`config.mk`:
```
export PLATFORM = asap7
export DESIGN_NAME = down_cntr_timer_flat
export DESIGN_NICKNAME = d
export VERILOG_FILES = /design/src/rtl/down_cntr_timer_if.sv /design/src/rtl/down_cntr_timer.sv /design/src/flat_wrapper.sv
export SDC_FILE = /design/constraint.sdc
export NUM_CORES = 1
export LEC_CHECK = 0
export ABC_CLOCK_PERIOD_IN_PS = 220
export BUFFER_PORTS_ARGS = -buffer_cell BUFx2_ASAP7_75t_R
export CAP_MARGIN = 20
export CORE_AREA = 1 1 6.2 6.4
export CORNER = TC
export DETAILED_ROUTE_END_ITERATION = 6
export DIE_AREA = 0 0 7.2 7.4
export GPL_TIMING_DRIVEN = 1
export PLACE_DENSITY = 0.53
export RECOVER_POWER = 50
export SETUP_SLACK_MARGIN = 5.0
export SLEW_MARGIN = 20
export SYNTH_ARGS = -nofsm -noshare
export SYNTH_HDL_FRONTEND = slang
export SYNTH_SLANG_ARGS = --single-unit
```
`constraint.sdc`:
```
# times in ps, capacitances in fF
create_clock -name clk -period 220 [get_ports clk]
set_input_delay 44 -clock clk [delete_from_list [all_inputs] [get_ports clk]]
set_output_delay 44 -clock clk [all_outputs]
set_load 1 [all_outputs]
```
`src/rtl/down_cntr_timer_if.sv`:
```
// Control/status bundle for the down-counter timer.
// master drives load/enable/mode, slave (the timer) returns count, tc and busy.
interface down_cntr_timer_if #(
   parameter int COUNT_WIDTH = 4
);
   logic                   en;
   logic                   load;
   logic [COUNT_WIDTH-1:0] load_val;
   logic                   mode;
   logic [COUNT_WIDTH-1:0] count;
   logic                   tc;
   logic                   busy;

   modport master (
      output en,
      output load,
      output load_val,
      output mode,
      input  count,
      input  tc,
      input  busy
   );

   modport slave (
      input  en,
      input  load,
      input  load_val,
      input  mode,
      output count,
      output tc,
      output busy
   );
endinterface

```
`src/rtl/down_cntr_timer.sv`:
```
// Loadable down-counter with one-clock terminal-count pulse, one-shot or periodic reload.
// All outputs registered, one clock after the causing edge; no backpressure, en only gates decrement.
module down_cntr_timer #(
   parameter int COUNT_WIDTH = 4
) (
   input  logic               clk,
   input  logic               rst,
   down_cntr_timer_if.slave   bus
);

   typedef enum logic [1:0] {
      IDLE = 2'd0,
      RUN  = 2'd1,
      DONE = 2'd2
   } state_t;

   state_t                 state_q, state_d;
   logic [COUNT_WIDTH-1:0] count_q, count_d;
   logic [COUNT_WIDTH-1:0] reload_q, reload_d;
   logic                   tc_q, tc_d;
   logic                   busy_q, busy_d;

   localparam logic [COUNT_WIDTH-1:0] CNT_ZERO = '0;
   localparam logic [COUNT_WIDTH-1:0] CNT_ONE  = {{(COUNT_WIDTH-1){1'b0}}, 1'b1};

   always_comb begin
      state_d  = state_q;
      count_d  = count_q;
      reload_d = reload_q;
      tc_d     = 1'b0;

      if (bus.load) begin
         // A load always wins over a terminal event in the same cycle.
         count_d  = bus.load_val;
         reload_d = bus.load_val;
         state_d  = (bus.load_val != CNT_ZERO) ? RUN : IDLE;
      end else if (state_q == RUN && bus.en) begin
         if (count_q == CNT_ONE) begin
            tc_d = 1'b1;
            if (bus.mode) begin
               count_d = reload_q;
            end else begin
               count_d = CNT_ZERO;
               state_d = DONE;
            end
         end else begin
            count_d = count_q - CNT_ONE;
         end
      end

      busy_d = (state_d == RUN);
   end

   always_ff @(posedge clk) begin
      if (rst) begin
         state_q  <= IDLE;
         count_q  <= '0;
         reload_q <= '0;
         tc_q     <= 1'b0;
         busy_q   <= 1'b0;
      end else begin
         state_q  <= state_d;
         count_q  <= count_d;
         reload_q <= reload_d;
         tc_q     <= tc_d;
         busy_q   <= busy_d;
      end
   end

   assign bus.count = count_q;
   assign bus.tc    = tc_q;
   assign bus.busy  = busy_q;

endmodule

```
`src/flat_wrapper.sv`:
```
// flat-port wrapper written by rule: the top's interface ports become plain ports
module down_cntr_timer_flat 
#(
   parameter int COUNT_WIDTH = 4
)
  (clk, rst, bus_en, bus_load, bus_load_val, bus_mode, bus_count, bus_tc, bus_busy);
  down_cntr_timer_if #(.COUNT_WIDTH(COUNT_WIDTH)) bus_i ();
  input  logic clk;
  input  logic rst;
  input wire logic [$bits(bus_i.en)-1:0] bus_en;
  input wire logic [$bits(bus_i.load)-1:0] bus_load;
  input wire logic [$bits(bus_i.load_val)-1:0] bus_load_val;
  input wire logic [$bits(bus_i.mode)-1:0] bus_mode;
  output wire logic [$bits(bus_i.count)-1:0] bus_count;
  output wire logic [$bits(bus_i.tc)-1:0] bus_tc;
  output wire logic [$bits(bus_i.busy)-1:0] bus_busy;
  assign bus_i.en = bus_en;
  assign bus_i.load = bus_load;
  assign bus_i.load_val = bus_load_val;
  assign bus_i.mode = bus_mode;
  assign bus_count = bus_i.count;
  assign bus_tc = bus_i.tc;
  assign bus_busy = bus_i.busy;
  down_cntr_timer #(.COUNT_WIDTH(COUNT_WIDTH)) u_core (.clk(clk), .rst(rst), .bus(bus_i));
endmodule
```
==> impl_metrics.py, run 1 <==
metrics = {
    "timing": {
        "setup_slack_ps": 24.4,
        "rsz0062_at_grt": "false",
        "tns_ps": 0,
        "hold_viol": 0,
        "setup_viol": 0,
        "post-route-min-period_ps": 196,
        "skew_ps": 2.39,
        "fmax_mhz": 5110,
        "slew_violations": 0,
        "worst_pin_slew_ps": 57.7,
        "min_period_over_period": 0.889,
        "slew_headroom": 0.820,
    },
    "drt": {
        "drt-initial-drc-count": 15,
        "via_count": 702,
        "wl_per_cell_um": 1.26,
        "route.detailed.drc": 0,
        "routed_via_density": 5.44,
        "drtPass1Iterations": 4,
        "wl_um": 163,
        "final_antenna_net_count": 0,
    },
    "die": {
        "dieArea_um2": 53.3,
        "die_width_um": 7.20,
        "rows": 19,
        "num_io_pins": 15,
        "initial_core_util": 0.345,
        "die_y_um": 7.40,
        "core_area_um2": 26.3,
    },
    "place": {
        "place_hpwl_um": 136,
        "port-buffer-count": 14,
        "pre_cts_ws_ps": 29.1,
        "place_area_um2": 11.3,
        "place_congestion": 0.461,
    },
    "job": {
        "maxCapViolCount": 0,
    },
    "clock_tree": {
        "clockRootBuffer": "BUFx2",
        "cts.sink_count": 12,
        "htreeDepth": 1,
        "ctsResizeCount": 0,
        "cts_made_buffers": 3,
        "clockBufferDepth": 2,
        "cts_hold_buf": 0,
        "cts_setup_buffers": 0,
        "cts_tree": "built",
        "clk_latency_ps": 40,
        "clk_pin_slew_ps": 21,
    },
    "synth": {
        "ys_warn_count": 1,
        "yosysSeqAreaShare": 0.386,
        "ys_ff_latch": 12,
        "ys_top_cells_by_area": "DFFHQNx1, OA21x2, OAI21x1, AND3x1, INVx1",
        "synth_top_area_cell": "DFFHQNx1",
        "synth_nets": 82,
        "yosysTopAreaCellShare": 0.386,
        "synth_area_um2": 9.07,
        "synthCells": 73,
        "synth_cell_types": 26,
        "syn-mean-instance-area_um2": 0.124,
    },
    "power_and_ir_drop": {
        "irDropWorstVdd_mv": 5.79,
        "leakage_nw": 8.83,
        "p_total_uw": 135,
        "power.density_nw_per_um2": 11800,
    },
    "worst_setup_path": {
        "end_kind": "primary output",
        "crit_path_max_incr_delay_ps": 65,
        "critical_path.startpoint": "u_core.bus.count[0]",
        "critical_path.top_delay_family": "flip-flops",
        "critPathBufInv": 2,
        "critPathSlowestCell": "DFFHQNx1",
        "crit_path_max_fanout": 4,
        "critPathKind": "register to primary output",
        "timing.rr.start": "u_core.bus.count[2]",
        "reg2reg_slack_ps": 29,
        "critPathArrivalTime_ps": 152,
        "crit_path_cell_trace": "INVx1 > BUFx2",
        "crit_required_ps": 176,
        "cp-start-kind": "register",
    },
    "grt": {
        "grt_overflow": 0,
        "grt_usage": 0.0421,
        "grt_pass1_vias": 696,
        "grt_pass1_wl_um": 275,
        "grt_max_degree": 10,
    },
    "final_layout": {
        "areaGrowthSynthToFinish_pct": 26.2,
        "multiInputGateArea_um2": 4.67,
        "stdcell_area_um2": 11.4,
        "diodes": 0,
        "num-fill-cells": 148,
        "drive_above_1_share": 0.451,
        "final_nets": 102,
        "post-route-util": 0.435,
        "seq_area_um2": 3.50,
    },
    "min_path": {
        "hold_class": "primary input to register",
        "min_from": "rst",
    },
    "status": {
        "status": "finished clean",
    },
}
==> layout by cell type (no fill, tap or decap), types with 2 or more instances in the layout <==
master / instances
AND2x2: 3
AND3x1: 5
AO32x1: 3
BUFx2: 19
DFFHQNx1: 12
INVx1: 11
NAND2x1: 3
NOR2x1: 3
OA21x2: 10
OAI21x1: 4
OR2x2: 2
OR5x1: 2
==> power breakdown <==
part	total, mW	internal, mW	leakage [nW]	switching, mW
Clock	0.0338	0.0141	0.205	0.0197
Sequential	0.0720	0.0685	2.71	0.00351
Combinational	0.0291	0.0148	5.92	0.0143
Total	0.135	0.0974	8.83	0.0375
==> cells by family (layout without fill, tap and decap cells) <==
kind of cell | Yosys count | in the layout | synth area share
AND/OR/NAND/NOR | 23 | 23 | 0.246
buffers and inverters | 16 | 34 | 0.0997
flip-flops | 12 | 12 | 0.386
AO/OA/AOI/OAI | 22 | 22 | 0.268
==> final timing paths <==
check	endpoint	cells past startpoint
worst max-delay path	bus_count[0]	2
worst min-delay path	u_core.bus.count[3]	2
worst max register to register	u_core.state_q[0]	3
worst min register to register	u_core.bus.tc	1
==> metrics by stage <==
step | cells | hold slack, ps
global placement | 126 | 68.0
floorplan | 73 | 60.8
finish | 129 | 25.1
detailed placement | 126 | 68.5
global route | 129 | 23.7
CTS | 129 | 24.5
==> metal layers <==
metal | wire length, um | up-vias | track usage
M1 | - | 290 | -
M2 | 57 | 365 | 0.0747
M3 | 77 | 36 | 0.0850
M4 | 17 | 11 | 0.0295
M5 | 10 | 0 | 0.0184
M6 | 0 | 0 | 0
M7 | 0 | - | 0
==> cells in the mapped netlist <==
cell type   n
AND2x2      3
AND3x1      5
AND4x1      1
AND4x2      1
AND5x1      1
AO21x1      1
AO21x2      1
AO32x1      3
AOI211x1    1
AOI21x1     1
BUFx2       1
BUFx4f      1
DFFHQNx1   12
INVx1      10
INVx2       2
INVx3       1
INVx4       1
NAND2x1     3
NAND3x1     1
NOR2x1      3
OA211x2     1
OA21x2     10
OAI21x1     4
OR2x2       2
OR4x1       1
OR5x1       2
==> area by class of cell <==
| type | count | area share |
|---|---|---|
| Multi-Input combinational cell | 45 | 0.408 |
| Sequential cell | 12 | 0.306 |
| Timing Repair Buffer | 17 | 0.110 |
| Tap cell | 38 | 0.0968 |
| Inverter | 14 | 0.0611 |
| Clock buffer | 3 | 0.0191 |
==> sequential cells by signal, summed over array words and instances (netlist names) <==
register          flops
u_core.bus.count      4
u_core.reload_q       4
u_core.state_q        2
u_core.bus.busy       1
u_core.bus.tc         1
No activity file was read; power rests on OpenSTA's default activity.
==> inputs of run 2 (changes only) <==
Settings changed: PLACE_DENSITY 0.53 to 0.66.
==> impl_metrics.py, run 2 (synthesis results as in run 1) <==
metrics = {
    "status": {
        "status": "finished clean",
    },
    "die": {
        "dieArea_um2": 53.3,
        "core_area_um2": 26.3,
        "die_y_um": 7.40,
        "initial_core_util": 0.345,
        "rows": 19,
        "die_width_um": 7.20,
        "num_io_pins": 15,
    },
    "grt": {
        "grt_pass1_wl_um": 288,
        "grt_pass1_vias": 723,
        "grt_usage": 0.0438,
        "grt_max_degree": 11,
        "grt_overflow": 0,
    },
    "clock_tree": {
        "cts.sink_count": 12,
        "cts_setup_buffers": 0,
        "clockBufferDepth": 2,
        "clk_pin_slew_ps": 24,
        "clk_latency_ps": 42,
        "htreeDepth": 1,
        "clockRootBuffer": "BUFx2",
        "cts_tree": "built",
        "ctsResizeCount": 0,
        "cts_hold_buf": 0,
        "cts_made_buffers": 3,
    },
    "timing": {
        "setup_slack_ps": 18.4,
        "post-route-min-period_ps": 202,
        "fmax_mhz": 4960,
        "worst_pin_slew_ps": 57.9,
        "tns_ps": 0,
        "rsz0062_at_grt": "false",
        "skew_ps": 2.68,
        "slew_violations": 0,
        "setup_viol": 0,
        "min_period_over_period": 0.916,
        "slew_headroom": 0.819,
        "hold_viol": 0,
    },
    "power_and_ir_drop": {
        "leakage_nw": 8.85,
        "p_total_uw": 145,
        "power.density_nw_per_um2": 12600,
        "irDropWorstVdd_mv": 4.34,
    },
    "drt": {
        "via_count": 708,
        "final_antenna_net_count": 0,
        "wl_um": 165,
        "drtPass1Iterations": 2,
        "drt-initial-drc-count": 14,
        "wl_per_cell_um": 1.28,
        "routed_via_density": 5.49,
        "route.detailed.drc": 0,
    },
    "final_layout": {
        "drive_above_1_share": 0.462,
        "areaGrowthSynthToFinish_pct": 26.7,
        "stdcell_area_um2": 11.5,
        "final_nets": 101,
        "diodes": 0,
        "final_cell_mix": "BUFx2, DFFHQNx1, INVx1, OA21x2, AND3x1",
        "mostFrequentLayoutCell": "BUFx2",
    },
    "worst_setup_path": {
        "critPathSlowestCell": "DFFHQNx1",
        "end_kind": "primary output",
        "critical_path.top_delay_family": "flip-flops",
        "cp-start-kind": "register",
        "critPathBufInv": 2,
        "critPathKind": "register to primary output",
        "crit_required_ps": 176,
        "crit_path_cell_trace": "INVx2 > BUFx2",
        "crit_path_max_fanout": 7,
        "crit_path_max_incr_delay_ps": 76,
        "critPathArrivalTime_ps": 158,
    },
    "place": {
        "place_area_um2": 11.2,
        "port-buffer-count": 14,
        "place_congestion": 0.488,
        "pre_cts_ws_ps": 26.6,
        "place_hpwl_um": 132,
    },
    "job": {
        "maxCapViolCount": 0,
    },
    "min_path": {
        "hold_class": "primary input to register",
    },
}
-- run 2: worst reg2reg max path: cells and delay by family, from the launching register on --
| kind | cells | stage delay (ps) |
|---|---|---|
| AO/OA/AOI/OAI | 1 | 37 |
| flip-flops | 1 | 75 |
| AND/OR/NAND/NOR | 2 | 77 |
-- run 2: metal layers --
metal	part of all wire	up-vias	GRT usage	wire length (um)
M1	-	289	-	-
M2	0.36	368	0.0798	59
M3	0.49	37	0.0856	81
M4	0.073	14	0.0200	12
M5	0.073	0	0.0319	12
M6	0	0	0	0
M7	0	-	0	0
-- run 2: final timing paths --
path | endpoint | cells after the start | slack, ps | from
hold reg to reg | u_core.reload_q[1] | 2 | 67 | u_core.reload_q[1]
setup / recovery | bus_count[0] | 2 | 18 | u_core.bus.count[0]
hold / removal | u_core.bus.count[3] | 2 | 24 | rst
setup reg to reg | u_core.state_q[0] | 3 | 28 | u_core.bus.count[2]
-- run 2: per-stage QoR --
| step | util | std cells | hold slack (ps) |
|---|---|---|---|
| after floorplan | - | 73 | 60.8 |
| after global placement | 0.425 | 125 | 68.1 |
| after detailed placement | 0.425 | 125 | 67.6 |
| after CTS | 0.438 | 129 | 24.0 |
| after global routing | 0.437 | 129 | 24.1 |
| final | 0.437 | 129 | 24.4 |
-- run 2: report_power, final --
| part | internal, mW | total (mW) | switching, mW |
|---|---|---|---|
| clock network | 0.0222 | 0.0447 | 0.0224 |
| registers | 0.0683 | 0.0722 | 0.00387 |
| logic | 0.0144 | 0.0283 | 0.0140 |
-- run 2: area by class of cell --
| type | instances | area, um2 |
|---|---|---|
| Fill cell | 145 | 14.8 |
| Multi-Input combinational cell | 45 | 4.67 |
| Sequential cell | 12 | 3.50 |
| Timing Repair Buffer | 16 | 1.17 |
| Tap cell | 38 | 1.11 |
| Inverter | 14 | 0.714 |
| Clock buffer | 4 | 0.335 |
==> inputs of run 3 (changes only) <==
--- a/config.mk
+++ b/config.mk
@@ -15,5 +15,4 @@
 export GPL_TIMING_DRIVEN = 1
 export PLACE_DENSITY = 0.66
-export RECOVER_POWER = 50
 export SETUP_SLACK_MARGIN = 5.0
 export SLEW_MARGIN = 20
==> constraint.sdc (replaced) <==
# times in ps, capacitances in fF
create_clock -name clk -period 220 [get_ports clk]
set_input_delay 11 -clock clk [delete_from_list [all_inputs] [get_ports clk]]
set_output_delay 11 -clock clk [all_outputs]
set_load 1 [all_outputs]
==> impl_metrics.py, run 3 (synthesis results as in run 1) <==
metrics = {
    "die": {
        "die_y_um": 7.40,
        "num_io_pins": 15,
        "rows": 19,
        "core_area_um2": 26.3,
        "die_width_um": 7.20,
        "initial_core_util": 0.345,
        "dieArea_um2": 53.3,
    },
    "timing": {
        "hold_viol": 0,
        "post-route-min-period_ps": 188,
        "slew_violations": 0,
        "fin_hold_ws_ps": 0.544,
        "min_period_over_period": 0.856,
        "setup_slack_ps": 31.7,
        "skew_ps": 3.69,
        "setup_viol": 0,
        "tns_ps": 0,
        "rsz0062_at_grt": "false",
        "fmax_mhz": 5310,
        "worst_pin_slew_ps": 59.7,
        "slew_headroom": 0.813,
    },
    "clock_tree": {
        "clockRootBuffer": "BUFx2",
        "clk_latency_ps": 42,
        "ctsResizeCount": 0,
        "cts.sink_count": 12,
        "clockBufferDepth": 2,
        "cts_tree": "built",
        "clk_pin_slew_ps": 25,
        "cts_made_buffers": 3,
        "htreeDepth": 1,
    },
    "drt": {
        "drtPass1Iterations": 2,
        "via_count": 728,
        "routed_via_density": 5.64,
        "route.detailed.drc": 0,
        "wl_per_cell_um": 1.34,
        "wl_m2_um": 63,
        "route.m4.wl_um": 16,
        "drt-initial-drc-count": 9,
        "routed-wl-m3_um": 83,
        "wl_um": 173,
        "final_antenna_net_count": 0,
    },
    "power_and_ir_drop": {
        "power.density_nw_per_um2": 12700,
        "leakage_nw": 8.88,
        "irDropWorstVdd_mv": 5.26,
    },
    "final_layout": {
        "areaGrowthSynthToFinish_pct": 26.8,
        "final_cell_mix": "BUFx2, DFFHQNx1, INVx1, OA21x2, AND3x1",
        "diodes": 0,
        "final_nets": 101,
        "stdcell_area_um2": 11.5,
        "drive_above_1_share": 0.462,
        "mostFrequentLayoutCell": "BUFx2",
        "layout.cells.non_filler": 129,
    },
    "place": {
        "dp.cells": 124,
        "place_hpwl_um": 138,
        "place_area_um2": 11.1,
        "pre_cts_ws_ps": 28.5,
        "place_congestion": 0.463,
        "port-buffer-count": 14,
    },
    "worst_setup_path": {
        "r2r_cells": 4,
        "cp.depth": 4,
        "critPathBufInv": 1,
        "critPathArrivalTime_ps": 219,
        "timing.rr.start": "u_core.bus.count[0]",
        "cp-start-kind": "register",
        "critical_path.startpoint": "u_core.bus.count[0]",
        "reg2reg_slack_ps": 32,
        "critical_path.top_delay_family": "flip-flops",
        "crit_path_max_incr_delay_ps": 77,
        "worstSetupEndpoint": "u_core.bus.count[3]",
        "critPathKind": "register to register",
        "r2r-end": "u_core.bus.count[3]",
        "crit_path_max_fanout": 7,
        "crit_path_cell_trace": "INVx2 > OA21x2 > OR5x1 > AOI21x1",
        "critPathSlowestCell": "DFFHQNx1",
        "end_kind": "register",
        "crit_required_ps": 250,
    },
    "grt": {
        "grt_usage": 0.0424,
        "gr-usage-m3": 0.0831,
        "gr-usage-m2": 0.0811,
        "grt_pass1_wl_um": 282,
        "use_m4": 0.0239,
        "busiest_layer": "M3",
        "grt_overflow": 0,
        "grt_max_degree": 15,
        "grt_pass1_vias": 694,
    },
    "status": {
        "status": "finished clean",
    },
    "min_path": {
        "hold_class": "primary input to register",
    },
    "job": {
        "maxCapViolCount": 0,
    },
}
## run 3: cell count changes in the layout (fill, tap and decap cells not counted)
cell   change
BUFx2      -1
BUFx3      +1
## run 3: routing by layer
metal / vias to the layer above / share of wire
M7: - / 0
M2: 381 / 0.36
M4: 13 / 0.092
M3: 45 / 0.48
M6: 0 / 0
M1: 289 / -
M5: 0 / 0.064
## run 3: timing repair
item	4_1_cts	5_1_grt
setup buffers	0	0
hold endpoints to repair	4	0
hold buffers	1	0
## run 3: through the flow
step / power [mW] / util
final: 0.146 / 0.437
after global routing: 0.149 / 0.437
after CTS: 0.146 / 0.437
after detailed placement: 0.103 / 0.422
after global placement: 0.103 / 0.422
after floorplan: 0.0953 / -
## run 3: worst reg2reg max path: cells and delay by family (launching register included)
family / cells / stage delay [ps]
AND/OR/NAND/NOR: 1 / 50
flip-flops: 1 / 77
AO/OA/AOI/OAI: 2 / 34
buffers and inverters: 1 / 17
## run 3: worst min path at each step
stage,from,end,slack [ps],cells after the start
2_1_floorplan,rst,u_core.bus.count[3],28,2
3_3_place_gp,rst,u_core.bus.count[3],40,2
3_5_place_dp,rst,u_core.bus.count[3],41,2
4_1_cts,bus_load,u_core.state_q[1],1,2
5_1_grt,bus_load,u_core.state_q[1],2,2
6_report,bus_load,u_core.state_q[1],0.5,2
## run 3: layout make-up
class	count	area, um2
Fill cell	135	14.8
Tap cell	38	1.11
Timing Repair Buffer	16	1.18
Multi-Input combinational cell	45	4.67
Sequential cell	12	3.50
Inverter	14	0.714
Clock buffer	4	0.335
## run 3: where the power goes
part	total (mW)	leakage, nW	internal [mW]	switching, mW
Sequential	0.0722	2.71	0.0683	0.00390
Clock	0.0447	0.341	0.0223	0.0224
Combinational	0.0287	5.84	0.0145	0.0143
Total	0.146	8.88	0.105	0.0406
